--- config.mk ---
export PLATFORM = ihp-sg13g2
export DESIGN_NAME = ram_access_ctrl_flat
export DESIGN_NICKNAME = d
export VERILOG_FILES = /design/src/rtl/ram_pkg.sv /design/src/rtl/ram_access_ctrl_if.sv /design/src/rtl/ram_access_ctrl.sv /design/src/flat_wrapper.sv
export SDC_FILE = /design/constraint.sdc
export NUM_CORES = 1
export LEC_CHECK = 0
export ABC_AREA = 0
export BUFFER_PORTS_ARGS = -buffer_cell sg13g2_buf_2
export CAP_MARGIN = 10
export CELL_PAD_IN_SITES_DETAIL_PLACEMENT = 1
export CELL_PAD_IN_SITES_GLOBAL_PLACEMENT = 2
export CORE_UTILIZATION = 38
export CTS_CLUSTER_SIZE = 6
export DETAILED_ROUTE_END_ITERATION = 16
export GPL_TIMING_DRIVEN = 0
export PLACE_DENSITY_LB_ADDON = 0.2
export SYNTH_ARGS = -nofsm -noshare
export SYNTH_HDL_FRONTEND = slang
export SYNTH_SLANG_ARGS = --single-unit
--- constraint.sdc ---
create_clock -name clk -period 2 [get_ports clk]
set_clock_uncertainty 0.05 [all_clocks]
set_input_delay 0.2 -clock clk [delete_from_list [all_inputs] [get_ports clk]]
set_output_delay 0.2 -clock clk [all_outputs]
set_load 0.01 [all_outputs]
--- src/rtl/ram_pkg.sv ---
// Shared definitions for the RAM access controller and its RAM-side wrapper:
// default geometry and the burst FSM state encoding.
package ram_pkg;

    localparam int RAM_ADDR_WIDTH = 5;
    localparam int RAM_DATA_WIDTH = 8;
    localparam int MEM_DEPTH      = 32;
    localparam int LEN_WIDTH      = 3;

    typedef enum logic [2:0] {
        ST_IDLE      = 3'd0,
        ST_WR_DATA   = 3'd1,
        ST_WR_COMMIT = 3'd2,
        ST_RD_ISSUE  = 3'd3,
        ST_RD_WAIT   = 3'd4,
        ST_RD_RSP    = 3'd5,
        ST_DONE      = 3'd6
    } ram_state_e;

endpackage

--- src/rtl/ram_access_ctrl_if.sv ---
// Client-side bus of the RAM access controller: command, write-beat and
// read-beat handshakes plus the burst-complete pulse.
interface ram_access_ctrl_if
    import ram_pkg::*;
#(
    parameter int ADDR_WIDTH = RAM_ADDR_WIDTH,
    parameter int DATA_WIDTH = RAM_DATA_WIDTH
);

    logic                  req_valid;
    logic                  req_ready;
    logic                  req_write;
    logic [ADDR_WIDTH-1:0] req_addr;
    logic [LEN_WIDTH-1:0]  req_len;

    logic                  wr_data_valid;
    logic                  wr_data_ready;
    logic [DATA_WIDTH-1:0] wr_data;

    logic                  rsp_valid;
    logic                  rsp_ready;
    logic [DATA_WIDTH-1:0] rsp_data;
    logic                  rsp_last;

    logic                  done;

    // Requester side
    modport master (
        output req_valid, req_write, req_addr, req_len,
        output wr_data_valid, wr_data, rsp_ready,
        input  req_ready, wr_data_ready, rsp_valid, rsp_data, rsp_last, done
    );

    // Controller side
    modport slave (
        input  req_valid, req_write, req_addr, req_len,
        input  wr_data_valid, wr_data, rsp_ready,
        output req_ready, wr_data_ready, rsp_valid, rsp_data, rsp_last, done
    );

endinterface

--- src/rtl/ram_access_ctrl.sv ---
// Burst controller in front of a single-port RAM with 1-cycle read latency.
// Keeps exactly one RAM access in flight; every output is a flop so the RAM
// and the client see glitch-free, zero-when-idle drives.
module ram_access_ctrl
    import ram_pkg::*;
#(
    parameter int ADDR_WIDTH = RAM_ADDR_WIDTH,
    parameter int DATA_WIDTH = RAM_DATA_WIDTH
)
(
    input  logic                  clk,
    input  logic                  rst_n,
    ram_access_ctrl_if.slave      bus,
    output logic                  mem_wr_en,
    output logic                  mem_rd_en,
    output logic [ADDR_WIDTH-1:0] mem_addr,
    output logic [DATA_WIDTH-1:0] mem_wdata,
    input  logic [DATA_WIDTH-1:0] mem_rdata
);

    localparam logic [ADDR_WIDTH-1:0] ADDR_ZERO = {ADDR_WIDTH{1'b0}};
    localparam logic [ADDR_WIDTH-1:0] ADDR_ONE  = {{(ADDR_WIDTH-1){1'b0}}, 1'b1};
    localparam logic [DATA_WIDTH-1:0] DATA_ZERO = {DATA_WIDTH{1'b0}};

    ram_state_e            state_r;
    logic [ADDR_WIDTH-1:0] addr_r;
    logic [LEN_WIDTH-1:0]  len_r;
    logic [LEN_WIDTH-1:0]  cnt_r;

    logic                  req_ready_r;
    logic                  wr_data_ready_r;
    logic                  rsp_valid_r;
    logic [DATA_WIDTH-1:0] rsp_data_r;
    logic                  rsp_last_r;
    logic                  done_r;
    logic                  mem_wr_en_r;
    logic                  mem_rd_en_r;
    logic [ADDR_WIDTH-1:0] mem_addr_r;
    logic [DATA_WIDTH-1:0] mem_wdata_r;

    // Burst FSM: state, beat bookkeeping and all registered outputs.
    // Outputs are loaded on the edge that enters the state they belong to,
    // so each one is valid for exactly the cycles spent in that state.
    // req_ready stays low through reset and rises on the first edge after.
    always_ff @(posedge clk or negedge rst_n) begin
        if (!rst_n) begin
            state_r         <= ST_IDLE;
            addr_r          <= ADDR_ZERO;
            len_r           <= 3'd0;
            cnt_r           <= 3'd0;
            req_ready_r     <= 1'b0;
            wr_data_ready_r <= 1'b0;
            rsp_valid_r     <= 1'b0;
            rsp_data_r      <= DATA_ZERO;
            rsp_last_r      <= 1'b0;
            done_r          <= 1'b0;
            mem_wr_en_r     <= 1'b0;
            mem_rd_en_r     <= 1'b0;
            mem_addr_r      <= ADDR_ZERO;
            mem_wdata_r     <= DATA_ZERO;
        end else begin
            case (state_r)
                ST_IDLE: begin
                    req_ready_r <= 1'b1;
                    if (bus.req_valid && req_ready_r) begin
                        addr_r      <= bus.req_addr;
                        len_r       <= bus.req_len;
                        cnt_r       <= 3'd0;
                        req_ready_r <= 1'b0;
                        if (bus.req_write) begin
                            state_r         <= ST_WR_DATA;
                            wr_data_ready_r <= 1'b1;
                        end else begin
                            state_r     <= ST_RD_ISSUE;
                            mem_rd_en_r <= 1'b1;
                            mem_addr_r  <= bus.req_addr;
                        end
                    end
                end
                ST_WR_DATA: begin
                    if (bus.wr_data_valid) begin
                        wr_data_ready_r <= 1'b0;
                        mem_wr_en_r     <= 1'b1;
                        mem_addr_r      <= addr_r;
                        mem_wdata_r     <= bus.wr_data;
                        state_r         <= ST_WR_COMMIT;
                    end
                end
                ST_WR_COMMIT: begin
                    mem_wr_en_r <= 1'b0;
                    mem_addr_r  <= ADDR_ZERO;
                    mem_wdata_r <= DATA_ZERO;
                    if (cnt_r == len_r) begin
                        state_r <= ST_DONE;
                        done_r  <= 1'b1;
                    end else begin
                        cnt_r           <= cnt_r + 3'd1;
                        addr_r          <= addr_r + ADDR_ONE;
                        wr_data_ready_r <= 1'b1;
                        state_r         <= ST_WR_DATA;
                    end
                end
                ST_RD_ISSUE: begin
                    mem_rd_en_r <= 1'b0;
                    mem_addr_r  <= ADDR_ZERO;
                    state_r     <= ST_RD_WAIT;
                end
                ST_RD_WAIT: begin
                    // RAM data is only valid in this cycle; capture it now.
                    rsp_data_r  <= mem_rdata;
                    rsp_valid_r <= 1'b1;
                    rsp_last_r  <= (cnt_r == len_r);
                    state_r     <= ST_RD_RSP;
                end
                ST_RD_RSP: begin
                    if (bus.rsp_ready) begin
                        rsp_valid_r <= 1'b0;
                        rsp_last_r  <= 1'b0;
                        rsp_data_r  <= DATA_ZERO;
                        if (cnt_r == len_r) begin
                            state_r <= ST_DONE;
                            done_r  <= 1'b1;
                        end else begin
                            cnt_r       <= cnt_r + 3'd1;
                            addr_r      <= addr_r + ADDR_ONE;
                            mem_rd_en_r <= 1'b1;
                            mem_addr_r  <= addr_r + ADDR_ONE;
                            state_r     <= ST_RD_ISSUE;
                        end
                    end
                end
                ST_DONE: begin
                    done_r      <= 1'b0;
                    req_ready_r <= 1'b1;
                    state_r     <= ST_IDLE;
                end
                default: begin
                    state_r         <= ST_IDLE;
                    req_ready_r     <= 1'b0;
                    wr_data_ready_r <= 1'b0;
                    rsp_valid_r     <= 1'b0;
                    rsp_data_r      <= DATA_ZERO;
                    rsp_last_r      <= 1'b0;
                    done_r          <= 1'b0;
                    mem_wr_en_r     <= 1'b0;
                    mem_rd_en_r     <= 1'b0;
                    mem_addr_r      <= ADDR_ZERO;
                    mem_wdata_r     <= DATA_ZERO;
                end
            endcase
        end
    end

    assign bus.req_ready     = req_ready_r;
    assign bus.wr_data_ready = wr_data_ready_r;
    assign bus.rsp_valid     = rsp_valid_r;
    assign bus.rsp_data      = rsp_data_r;
    assign bus.rsp_last      = rsp_last_r;
    assign bus.done          = done_r;
    assign mem_wr_en         = mem_wr_en_r;
    assign mem_rd_en         = mem_rd_en_r;
    assign mem_addr          = mem_addr_r;
    assign mem_wdata         = mem_wdata_r;

endmodule
--- src/flat_wrapper.sv ---
// flat-port wrapper written by rule: the top's interface ports become plain ports
module ram_access_ctrl_flat import ram_pkg::*;
#(
    parameter int ADDR_WIDTH = RAM_ADDR_WIDTH,
    parameter int DATA_WIDTH = RAM_DATA_WIDTH
)
  (clk, rst_n, mem_wr_en, mem_rd_en, mem_addr, mem_wdata, mem_rdata, bus_req_valid, bus_req_write, bus_req_addr, bus_req_len, bus_wr_data_valid, bus_wr_data, bus_rsp_ready, bus_req_ready, bus_wr_data_ready, bus_rsp_valid, bus_rsp_data, bus_rsp_last, bus_done);
  ram_access_ctrl_if #(.ADDR_WIDTH(ADDR_WIDTH), .DATA_WIDTH(DATA_WIDTH)) bus_i ();
  input  logic clk;
  input  logic rst_n;
  output logic mem_wr_en;
  output logic mem_rd_en;
  output logic [ADDR_WIDTH-1:0] mem_addr;
  output logic [DATA_WIDTH-1:0] mem_wdata;
  input  logic [DATA_WIDTH-1:0] mem_rdata;
  input wire logic [$bits(bus_i.req_valid)-1:0] bus_req_valid;
  input wire logic [$bits(bus_i.req_write)-1:0] bus_req_write;
  input wire logic [$bits(bus_i.req_addr)-1:0] bus_req_addr;
  input wire logic [$bits(bus_i.req_len)-1:0] bus_req_len;
  input wire logic [$bits(bus_i.wr_data_valid)-1:0] bus_wr_data_valid;
  input wire logic [$bits(bus_i.wr_data)-1:0] bus_wr_data;
  input wire logic [$bits(bus_i.rsp_ready)-1:0] bus_rsp_ready;
  output wire logic [$bits(bus_i.req_ready)-1:0] bus_req_ready;
  output wire logic [$bits(bus_i.wr_data_ready)-1:0] bus_wr_data_ready;
  output wire logic [$bits(bus_i.rsp_valid)-1:0] bus_rsp_valid;
  output wire logic [$bits(bus_i.rsp_data)-1:0] bus_rsp_data;
  output wire logic [$bits(bus_i.rsp_last)-1:0] bus_rsp_last;
  output wire logic [$bits(bus_i.done)-1:0] bus_done;
  assign bus_i.req_valid = bus_req_valid;
  assign bus_i.req_write = bus_req_write;
  assign bus_i.req_addr = bus_req_addr;
  assign bus_i.req_len = bus_req_len;
  assign bus_i.wr_data_valid = bus_wr_data_valid;
  assign bus_i.wr_data = bus_wr_data;
  assign bus_i.rsp_ready = bus_rsp_ready;
  assign bus_req_ready = bus_i.req_ready;
  assign bus_wr_data_ready = bus_i.wr_data_ready;
  assign bus_rsp_valid = bus_i.rsp_valid;
  assign bus_rsp_data = bus_i.rsp_data;
  assign bus_rsp_last = bus_i.rsp_last;
  assign bus_done = bus_i.done;
  ram_access_ctrl #(.ADDR_WIDTH(ADDR_WIDTH), .DATA_WIDTH(DATA_WIDTH)) u_core (.clk(clk), .rst_n(rst_n), .bus(bus_i), .mem_wr_en(mem_wr_en), .mem_rd_en(mem_rd_en), .mem_addr(mem_addr), .mem_wdata(mem_wdata), .mem_rdata(mem_rdata));
endmodule
==> results.txt, run 1 <==
The static leakage is 0.347 uW. In this run the deepest clock path goes through 2 buffers. The slew of the pin with the lowest slew margin came out at 0.297 ns.

The final layout contains routed wiring with a total length of 9470 um. The sum of Metal3 wire segment lengths after detailed routing came out at 4000 um. After routing, the total negative slack on setup checks comes to 0 ns. At the later pin of the worst-skew pair, clock insertion delay measures 0.23 ns.

The smallest clock period supported by the final layout is computed as 1.78 ns. The logic depth of the worst register-to-register path came out at 9. The count of instances resized after the clock tree is built came out at 0. The global-route wire length before repair came out at 15000 um. The number of detailed-routing iterations run before antenna repair came out at 4. CTS placed an instance of sg13g2_buf_4 at the clock tree root. Entering global routing, the biggest net connects 9 pins. The detail route stage leaves a number of antenna-violating nets equal to 0. Pin placement for this block handled 58 I/O pins. The routed design uses 204 um of Metal4 wire. The largest fanout on the critical path is 8. The total DRC errors in the routed layout came out at 0.

The ratio of routed vias to standard cells came out at 6.03. The mean area per synthesized cell came out at 16.8 um^2. The combined global-route utilization of all metal layers came out at 6.95%.

The number of instances on the worst hold path came out at 3. The hold violation total from the final report is 0. The capturing element type of the critical path is a flip-flop. At the worst endpoint, the required time is 2.06 ns. 0 antenna diodes ended up in the layout.

The starting density of the core is 39.0%. Overall power consumption after layout is estimated at 3670 uW. STA classifies the critical path startpoint as a flip-flop. The floorplan step defined a die boundary enclosing 19400 um^2. The count of input and output buffers is 57. In the layout the commonest cells are sg13g2_buf_2, sg13g2_dfrbpq_1, sg13g2_inv_1, sg13g2_buf_1, sg13g2_o21ai_1. The max-cap violation count came out at 0.

In this run the tightest slew margin relative to its limit is 88.2%. The worst hold slack after final layout is 0.0937 ns. The proportion of layout cells with a drive suffix above 1 came out at 23.1%. The hold-fix buffer count after cts is 0. The weighted congestion reported at the end of routability-driven placement is 0.487.

The critical path is of the reg -> reg type. The final max-slew violation count came out at 0. The combinational family with the most area after synthesis is compound AO/OA/AOI/OAI gates. The worst register-to-register path has a setup slack of 0.22 ns. The post-layout net count is 363. The post-layout worst setup margin came out at 0.219 ns. The final number of setup-violating endpoints came out at 0. Once layout is complete, the utilization of the core stands at 46.7%. The placed wire-length estimate came out at 7440 um. After global routing the overflow that remains totals 0. The tree built by TritonCTS fans out to 42 sinks. The total power divided by cell area came out at 741 nW/um^2.

TritonCTS built the clock tree. The number of vias after detailed routing is 2033. Counting the buffers created by CTS gives 9.

In this run the horizontal extent of the chip is 139 um. For this floorplan the total number of well-tap instances is 0. The detailed router put a total of 5260 um of wire on Metal2. The parity-gate share of the synthesized area counting xor and xnor cells came out at 1.41%. The path class of the tightest hold or removal check is in -> reg. The number of max-fanout violations in the final report is 0. After synthesis, the share of cell area in mux cells is 7.92%. The gate count after technology mapping came out at 246. The simple-gate portion of the synthesized area is 15.7%. The run finished with clean final reports.

The initial antenna violation count came out at 0. The worst slack after detailed placement is 0.265 ns. The die is 139 um tall. In this run the number of H-tree levels came out at 3.

In this run the post-CTS setup repair buffer count came out at 0. The fmax is 562 MHz. After the first detailed-routing iteration, the DRC count stood at 115.

The most used flip-flop cell after synthesis is sg13g2_dfrbpq_1. The library cell used most frequently in the layout, excluding fill and tap cells, is sg13g2_buf_2. The number of standard-cell rows in the floorplan is 27. The via count of the first global-routing pass was 2259. The number of different library cells in the post-synthesis netlist is 27. The compound-gate portion of the synthesized area is 17.6%.

The proportion of synthesized chip area in sequential cells came out at 49.9%. The number of nets in the synthesized netlist is 276. The peak supply drop is 5750 uV. The post-synthesis instance area is 4130 um^2. In the finished design, the share of the clock period the worst path needs comes to 89.0%. The number of synthesis warnings is 1. Data arrives at the worst endpoint at 1.85 ns. Setup repair after global routing left no endpoint under its margin.

From synthesis to final layout, the design area changed by 19.8%. The post-synthesis sequential element count came out at 42. Dividing the detail-routed wire length by the instance count gives 28.1 um. The clock transition time at the flip-flop clock pins of the worst setup and hold paths is 0.05 ns. The floorplan step defined a core boundary enclosing 10600 um^2.
## Yosys cell counts (6+ instances only)
library cell | number | area [um^2]
sg13g2_mux2_1 | 18 | 327
sg13g2_a21oi_1 | 16 | 145
sg13g2_a221oi_1 | 6 | 87.1
sg13g2_a22oi_1 | 20 | 217
sg13g2_o21ai_1 | 23 | 209
sg13g2_dfrbpq_1 | 42 | 2060
sg13g2_nand2b_1 | 7 | 63.5
sg13g2_nor3_1 | 6 | 54.4
sg13g2_nand2_1 | 14 | 102
sg13g2_inv_1 | 26 | 142
sg13g2_nor2_1 | 20 | 145
sg13g2_buf_1 | 9 | 65.3
sg13g2_nand3_1 | 6 | 54.4
## layout make-up
cell class	instances	area [um^2]
fillers	750	5640
flip-flops and latches	42	2060
plain buffers	14	169
clock inverters	6	32.7
clock buffers	9	131
repair buffers	76	655
multi-input cells	164	1760
inverters	26	142
## cell families after synthesis
group / Yosys count
compound gates: 70
xor+xnor: 4
buf+inv: 40
flops: 42
mux: 18
simple gates: 72
## sequential cells by signal, summed over array words and instances (netlist names), 3 cells and up
register             flops
u_core.bus.rsp_data      8
u_core.mem_wdata         8
u_core.addr_r            5
u_core.mem_addr          5
u_core.cnt_r             3
u_core.len_r             3
u_core.state_r           3
## critical path, cell delays in order (launching register included)
cell             delay [ns]
sg13g2_dfrbpq_1        0.22
sg13g2_buf_8           0.09
sg13g2_buf_1           0.17
sg13g2_buf_1           0.16
sg13g2_buf_1           0.23
sg13g2_buf_1           0.18
sg13g2_buf_1           0.22
sg13g2_a22oi_1         0.16
sg13g2_nor2_1          0.08
sg13g2_mux2_1          0.10
## metrics by stage
step / instances / cell area, um^2
2_1_floorplan: 246 / 4130
3_3_place_gp: 303 / 4640
3_5_place_dp: 322 / 4780
4_1_cts: 337 / 4940
5_1_grt: 337 / 4940
6_report: 337 / 4940
## power breakdown
part	switching, uW	internal, uW
Combinational	790	709
Clock	204	174
Sequential	167	1620
## metal layers
metal	part of all wire, %	up-vias	GRT usage (%)
Metal5	0	-	0
Metal4	2.2	0	0
Metal3	42	37	10.2
Metal2	56	923	18.7
Metal1	-	1073	-
## final timing paths
check / endpoint / startpoint
min in group asynchronous: u_core.state_r[2]$_DFFE_PN0P_ / rst_n
setup reg to reg: u_core.mem_addr[1]$_DFFE_PN0P_ / u_core.state_r[0]$_DFFE_PN0P_
setup / recovery: u_core.mem_addr[1]$_DFFE_PN0P_ / u_core.state_r[0]$_DFFE_PN0P_
hold reg to reg: u_core.mem_wdata[2]$_DFFE_PN0P_ / u_core.mem_wdata[2]$_DFFE_PN0P_
hold / removal: u_core.bus.rsp_data[4]$_DFFE_PN0P_ / mem_rdata[4]
max in group asynchronous: u_core.mem_addr[1]$_DFFE_PN0P_ / rst_n
Note: power is estimated with default switching activity, not from simulation.
==> inputs of run 2 (changes only) <==
--- a/config.mk
+++ b/config.mk
@@ -5,12 +5,10 @@
 export SDC_FILE = /design/constraint.sdc
 export NUM_CORES = 1
 export LEC_CHECK = 0
-export ABC_AREA = 0
+export ABC_AREA = 1
 export BUFFER_PORTS_ARGS = -buffer_cell sg13g2_buf_2
 export CAP_MARGIN = 10
-export CELL_PAD_IN_SITES_DETAIL_PLACEMENT = 1
-export CELL_PAD_IN_SITES_GLOBAL_PLACEMENT = 2
-export CORE_UTILIZATION = 38
+export CORE_UTILIZATION = 42
 export CTS_CLUSTER_SIZE = 6
 export DETAILED_ROUTE_END_ITERATION = 16
 export GPL_TIMING_DRIVEN = 0
==> constraint.sdc (replaced) <==
create_clock -name clk -period 2 [get_ports clk]
set_clock_uncertainty 0.05 [all_clocks]
set_input_delay 0.2 -clock clk [delete_from_list [all_inputs] [get_ports clk]]
set_output_delay 0.2 -clock clk [all_outputs]
set_load 0.02 [all_outputs]
==> run 2 against run 1 <==
  * Clock-buffer cell count unchanged
  * Clock power is 2% lower
  * Cell count grew 9.2%
  * Non-clock buffer count shrank 16
  * Synthesized area shrank 2.1%
  * Total power fell by 4.2%
  * Cell area shrank 2.5%
  * First-iteration DRC count shrank 5.2%
  * Critical path depth rose by 3
  * Global-route usage down 0.54 points
  * Largest cell class unchanged
  * Largest power group unchanged
==> results.txt, run 2 <==
The die is 133 um tall. The number of clock sinks seen by CTS is 42. The clock tree synthesis step divided the H-tree into 3 levels. The final max-slew violation count is 0. The final number of setup-violating endpoints came out at 0.

For this design the top-level I/O count stands at 58. The core region is 9210 um^2. Timing analysis after detailed placement gives a worst setup slack of 0.475 ns. The synthesized netlist contains 22 unique library cells.

The largest fanout on the critical path is 8. In this run the tool buffered the top-level ports with 57 buffer cells. From left edge to right edge, the die measures 133 um.

The library cell used most frequently in the layout, excluding fill and tap cells, is sg13g2_nand2_1. 0 antenna diodes ended up in the layout. After synthesis the netlist holds a flip-flop and latch count of 42. The clock network is responsible for 10.6% of the overall power. In this run the post-CTS setup repair buffer count came out at 0. The net count after synthesis is 312. The post-layout net count is 394. Global routing finished with a remaining overflow of 0. The number of synthesis warnings came out at 1. In the post-synthesis netlist, the cell with the most instances is sg13g2_nand2_1. Summed over all nets, the switching power comes to 1190 uW.

The worst slew margin relative to its limit came out at 90.5%. The DRC violation total after the first TritonRoute iteration came out at 109. The final critical-path share of the clock period came out at 78.4%.

The worst-skew pair later-pin latency came out at 0.23 ns. The post-synthesis instance area is 4040 um^2. The critical path is of the reg -> reg type.

In the synthesized netlist the dominant register cell turns out to be sg13g2_dfrbpq_1. Setup repair after global routing left no endpoint under its margin. In this run the most critical hold path is launched from mem_rdata[7].

The count of instances resized after the clock tree is built came out at 0. Combinational cells account for 38.7% of the total power. The floorplan has 25 rows.

The number of instances on the worst hold path came out at 3. By area the synthesized netlist is led by sg13g2_dfrbpq_1, sg13g2_nand2_1, sg13g2_o21ai_1, sg13g2_inv_1, sg13g2_nand3_1. The largest area contributor in the netlist is sg13g2_dfrbpq_1.

The kind of start point of the critical path is a flip-flop. The peak supply drop is 3560 uV. The routed length per placed instance came out at 21.7 um.

STA classifies the critical path endpoint as a flip-flop. The clock passes through at most 2 buffers. From synthesis to final layout, the design area changed by 19.4%.

The static leakage came out at 0.294 uW. The worst hold slack after final layout came out at 0.0822 ns. The ratio of routed vias to standard cells came out at 5.55.

In this run the worst setup path begins at u_core.state_r[0]$_DFFE_PN0P_. The number of detailed-routing iterations run before antenna repair came out at 4. The required arrival time at the worst endpoint came out at 2.06 ns. The critical path data arrival time came out at 1.63 ns. Counting instances in the post-synthesis netlist gives the leading cell types as sg13g2_nand2_1, sg13g2_dfrbpq_1, sg13g2_inv_1. In the layout the commonest cells are sg13g2_nand2_1, sg13g2_buf_2, sg13g2_dfrbpq_1, sg13g2_inv_1, sg13g2_o21ai_1. Global routing consumed, over all layers together, 6.41% of the routing resources. The number of vias after detailed routing is 2044. The mean area per synthesized cell came out at 14.3 um^2. The via count of the first global-routing pass is 2119.

The logic depth of the worst register-to-register path came out at 12. The area of the die is 17700 um^2. The TritonCTS buffer count came out at 9. The total DRC errors in the routed layout is 0. The hold violation total from the final report was 0. The hold-fix buffer count after cts is 0. The final-layout fill cell count is 553. The top cell type's share of synthesized area is 50.9%. The placed wire-length estimate came out at 6300 um. The weighted congestion reported at the end of routability-driven placement came out at 0.465. The routed design could run at a clock period as short as 1.57 ns.

The total wirelength of the detailed-routed design is 7990 um. The tree is rooted in a sg13g2_buf_4. Internal power comes to 2320 uW.

The maximum number of pins on one net before global-route repair came out at 9. Once detail routing completed, the nets flagged for antenna violations numbered 0. The final sum of negative setup slack came out at 0 ns.

The global-route wire length before repair is 12700 um. For this floorplan the total number of well-tap instances is 0. Net switching is 33.8% of the power.

Registers are responsible for 50.7% of the overall power. The run finished with clean final reports. The path class of the tightest hold or removal check is in -> reg.

The worst register-to-register path begins at u_core.state_r[0]$_DFFE_PN0P_. The post-layout worst setup margin is 0.432 ns. The number of max-fanout violations in the final report was 0.

The slew of the pin with the lowest slew margin came out at 0.239 ns. Counting every instance in the synthesized netlist gives 282. TritonCTS built the clock tree.

Power spread over the standard cell area amounts to 728 nW/um^2. The initial antenna violation count came out at 0. The max-cap violation count is 0. The fmax is 638 MHz. The clock transition time at the flip-flop clock pins of the worst setup and hold paths came out at 0.05 ns. Cells with a size suffix above 1 make up 23.1% of the layout. The proportion of synthesized chip area in sequential cells came out at 50.9%. The starting density of the core is 43.9%.
-- run 2: changes by cell type in the layout (fill, tap and decap cells not counted), moves of 9 or more --
cell	delta
sg13g2_nand3_1	+14
sg13g2_inv_1	+9
sg13g2_buf_1	-14
sg13g2_a21oi_1	-11
sg13g2_nand2_1	+83
sg13g2_a22oi_1	-18
sg13g2_mux2_1	-15
-- run 2: cell type report --
class	count	area, um^2	area share, %
plain buffers	3	52.6	1.09
clock buffers	9	131	2.71
clock inverters	6	32.7	0.677
inverters	38	212	4.40
multi-input cells	199	1720	35.6
flip-flops and latches	42	2060	42.7
repair buffers	71	619	12.8
-- run 2: final timing paths --
kind                            slack [ns]                            endpoint
worst min-delay path                  0.08  u_core.bus.rsp_data[7]$_DFFE_PN0P_
max in group asynchronous             1.02  u_core.bus.rsp_data[1]$_DFFE_PN0P_
worst max register to register        0.43        u_core.addr_r[1]$_DFFE_PN0P_
worst min register to register        0.24     u_core.bus.rsp_last$_DFFE_PN0P_
min in group asynchronous             0.37       u_core.state_r[1]$_DFFE_PN0P_
worst max-delay path                  0.43        u_core.addr_r[1]$_DFFE_PN0P_
-- run 2: kinds of logic (layout without fill, tap and decap cells) --
| group | after synthesis | in the layout | share of synthesized area, % |
|---|---|---|---|
| XOR/XNOR | 7 | 7 | 2.51 |
| AO/OA/AOI/OAI | 34 | 34 | 7.81 |
| multiplexers | 3 | 3 | 1.35 |
| flip-flops | 42 | 42 | 50.9 |
| buffers and inverters | 41 | 127 | 6.56 |
| AND/OR/NAND/NOR | 155 | 155 | 30.8 |
-- run 2: power groups by stage --
stage                     Clock, uW  Combinational, uW  Sequential (uW)
after floorplan                   0                793             1890
after global placement            0               1310             1790
after detailed placement          0               1360             1800
after CTS                       379               1370             1780
after global routing            418               1530             1810
final                           371               1360             1780
-- run 2: worst max-delay path, cell delays in order (launching register included) --
cell and delay, ns:
sg13g2_dfrbpq_1 0.19, sg13g2_buf_8 0.08, sg13g2_buf_1 0.16, sg13g2_nand2_2 0.11, sg13g2_nor2_2 0.16, sg13g2_inv_2 0.08, sg13g2_nand2_2 0.06, sg13g2_buf_4 0.10
sg13g2_buf_1 0.16, sg13g2_nand2_1 0.08, sg13g2_o21ai_1 0.06, sg13g2_nand3_1 0.10, sg13g2_nand2_1 0.05
-- run 2: through the flow --
| step | cells | cell area [um^2] | power (uW) | util, % |
|---|---|---|---|---|
| after floorplan | 282 | 4040 | 2690 | - |
| after global placement | 339 | 4560 | 3100 | 49.5 |
| after detailed placement | 353 | 4660 | 3150 | 50.6 |
| after CTS | 368 | 4820 | 3530 | 52.4 |
| after global routing | 368 | 4820 | 3750 | 52.4 |
| final | 368 | 4820 | 3510 | 52.4 |
-- run 2: layer usage --
metal / global-route usage (%) / wire length (um)
Metal3: 10.5 / 3800
Metal4: 0.133 / 227
Metal5: 0 / 0
Metal2: 15.6 / 3970
==> inputs of run 3 (changes only) <==
==> constraint.sdc (replaced) <==
create_clock -name clk -period 1.65 [get_ports clk]
set_clock_uncertainty 0.05 [all_clocks]
set_input_delay 0.165 -clock clk [delete_from_list [all_inputs] [get_ports clk]]
set_output_delay 0.165 -clock clk [all_outputs]
set_load 0.02 [all_outputs]
==> run 3 against run 2 <==
  * Sequential cell count stayed put
  * Routed wire length up 0.29%
  * Cell count is 0.54% higher
  * Clock power up 21%
  * First-iteration DRC count is 8.3% higher
  * Hold slack got worse by 0.034 ns
  * Die area unchanged
  * Clock-buffer cell count did not move
  * Via count decreased by 0.39%
  * Critical path type unchanged
  * Setup slack got worse by 0.32 ns
  * Fmax grew 1.9%
  * Combinational power rose by 24%
==> results.txt, run 3 (synthesis results as in run 2) <==
The kind of critical path is reg -> reg. Global routing finished with a remaining overflow of 0. The worst register-to-register path has a setup slack of 0.11 ns.

The number of max-fanout violations in the final report is 0. The post-placement cell area is 4660 um^2. The starting density of the core came out at 43.9%. The maximum clock insertion buffer count is 2. Once layout is done, the placed cells without fillers occupy 4850 um^2. In this run the most critical hold path is launched from mem_rdata[7].

The peak supply drop is 4720 uV. The post-layout worst setup margin is 0.111 ns. The clock transition time at the flip-flop clock pins of the worst setup and hold paths is 0.05 ns.

The combined global-route utilization of all metal layers is 6.41%. Detailed routing inserted a total of 2036 vias. Including well taps, the total number of placed cells is 353. The initial antenna violation count was 0. The weighted congestion reported at the end of routability-driven placement came out at 0.465.

The final max-slew violation count is 0. Compared with the post-synthesis result, the final layout area differs by 20.1%. The first detailed-routing pass took 4 iterations. The worst slew margin relative to its limit is 90.5%. The run finished with clean final reports. The max-cap violation count is 0. The final number of setup-violating endpoints is 0.

Setup repair after global routing left no endpoint under its margin. The worst path in the final design needs a cycle of 1.54 ns, including I/O delays and setup. The top-level port count is 58.

In this run, flip-flops and latches consume 50.4% of the power. The min-delay analysis places its worst path in the category in -> reg. The worst flop-to-flop path endpoint is u_core.addr_r[3]$_DFFE_PN0P_. Counting every sink on the clock net gives 42. The worst hold path terminates at u_core.bus.rsp_data[7]$_DFFE_PN0P_.

The capturing element type of the critical path is a flip-flop. The ratio of routed vias to standard cells came out at 5.50. The number of inserted diodes came out at 0. For the worst setup path, the data arrival time is 1.60 ns.

Input and output buffers added on the ports amount to 57. TritonCTS built the clock tree. The routed length per placed instance came out at 21.7 um.

The total power divided by cell area is 883 nW/um^2. The deepest level of the CTS H-tree came out at 3. After the flow finishes, the layout carries non-filler instances totaling 370. The worst setup path is launched from a flip-flop. The proportion of layout cells with a drive suffix above 1 came out at 23.8%. The horizontal die dimension came out at 133 um. After detailed routing, the number of remaining DRC violations is 0.

The post-layout net count is 396. The number of standard-cell rows in the floorplan came out at 25. The library cells used most frequently in the layout, excluding fill and tap cells, are sg13g2_nand2_1, sg13g2_buf_2, sg13g2_dfrbpq_1, sg13g2_inv_1, sg13g2_o21ai_1. The TritonCTS buffer count is 9. The startpoint identified for the worst register-to-register timing path is u_core.state_r[0]$_DFFE_PN0P_. The cell internal power dissipation came out at 2840 uW. The worst slack after detailed placement came out at 0.125 ns. The remaining antenna violation count is 0. The power spent charging and discharging nets is 1440 uW. The DRC violation total after the first TritonRoute iteration is 118. For the pin with the worst max-slew slack, the measured transition is 0.239 ns.

During tapcell insertion the tool placed 0 well taps. The switching power share of the total is 33.7%. The required arrival time at the worst endpoint is 1.71 ns. Summed over all nets, the half-perimeter wirelength after detailed placement is 6300 um. The worst-skew pair later-pin latency is 0.23 ns. The die boundary height is 133 um. For this run, the share of the core covered by cells in the final layout is 52.7%. The floorplan step defined a die boundary enclosing 17700 um^2. The fmax came out at 650 MHz. The first global-routing pass estimated 12700 um of wire.

The floorplan step defined a core boundary enclosing 9210 um^2. Leaving out fill and tap cells, the most frequent cell in the layout is sg13g2_nand2_1. The static leakage is 0.292 uW.

Of all nets on the critical path, the largest fanout is 8. The worst hold path was traced through 3 stages. The share of total power in the clock network is 10.5%. In this run the clock root is driven by a sg13g2_buf_4. The fraction of power consumed by combinational cells is 39.1%. The final critical-path share of the clock period is 93.3%. The total wirelength of the detailed-routed design is 8020 um. The via count of the first global-routing pass was 2119.

The hold violation total from the final report came out at 0. Summed over all failing endpoints, the final setup total negative slack is 0 ns. The logic depth of the worst register-to-register path came out at 11. The maximum number of pins on one net before global-route repair came out at 9. The hold-fix buffer count after cts is 0.
run 3: final cells by class:
cell class | instances | area (um^2)
plain buffers | 3 | 52.6
flip-flops and latches | 42 | 2060
repair buffers | 73 | 640
multi-input cells | 199 | 1730
fillers | 551 | 4360
clock inverters | 6 | 32.7
inverters | 38 | 212
clock buffers | 9 | 131
run 3: power groups by stage:
stage          registers (uW)  clock network (uW)  logic [uW]
3_5_place_dp             2180                   0        1650
3_3_place_gp             2170                   0        1590
2_1_floorplan            2300                   0         961
4_1_cts                  2160                 459        1660
6_report                 2160                 449        1680
5_1_grt                  2190                 507        1890
run 3: worst max-delay path, stage by stage, from the launching register on:
cell	delay [ns]
sg13g2_dfrbpq_1	0.19
sg13g2_buf_8	0.08
sg13g2_buf_1	0.16
sg13g2_nand2_2	0.11
sg13g2_nor3_2	0.21
sg13g2_nor2_1	0.11
sg13g2_buf_4	0.10
sg13g2_buf_1	0.15
sg13g2_nand2_2	0.06
sg13g2_buf_4	0.11
sg13g2_nand2_1	0.06
sg13g2_nand2_1	0.03
run 3: repair_timing:
item                                   CTS  global route
gates resized for setup                  0             2
setup endpoints to repair                0            12
endpoints found under the hold margin    0             0
setup buffers                            0             2
run 3: stage by stage:
stage	total power [uW]	hold slack, ns
after floorplan	3260	0.212
after global placement	3760	0.226
after detailed placement	3820	0.235
after CTS	4270	0.0405
after global routing	4590	0.0257
final	4290	0.0483
run 3: worst max path at each step:
stage | slack (ns) | from | depth (start not counted) | endpoint
CTS | 0.1 | u_core.state_r[0]$_DFFE_PN0P_ | 12 | u_core.addr_r[1]$_DFFE_PN0P_
detailed placement | 0.13 | u_core.state_r[0]$_DFFE_PN0P_ | 12 | u_core.addr_r[1]$_DFFE_PN0P_
floorplan | 0.56 | u_core.state_r[1]$_DFFE_PN0P_ | 9 | u_core.addr_r[2]$_DFFE_PN0P_
finish | 0.11 | u_core.state_r[0]$_DFFE_PN0P_ | 11 | u_core.addr_r[3]$_DFFE_PN0P_
global route | 0.009 | u_core.state_r[0]$_DFFE_PN0P_ | 11 | u_core.cnt_r[1]$_DFFE_PN0P_
global placement | 0.37 | u_core.state_r[1]$_DFFE_PN0P_ | 9 | u_core.cnt_r[2]$_DFFE_PN0P_
run 3: layer usage:
layer | wire, um | GRT usage (%) | vias up | part of all wire, %
Metal5 | 0 | 0 | - | 0
Metal3 | 3820 | 10.5 | 44 | 48
Metal1 | - | - | 1093 | -
Metal4 | 263 | 0.133 | 0 | 3.3
Metal2 | 3940 | 15.6 | 899 | 49
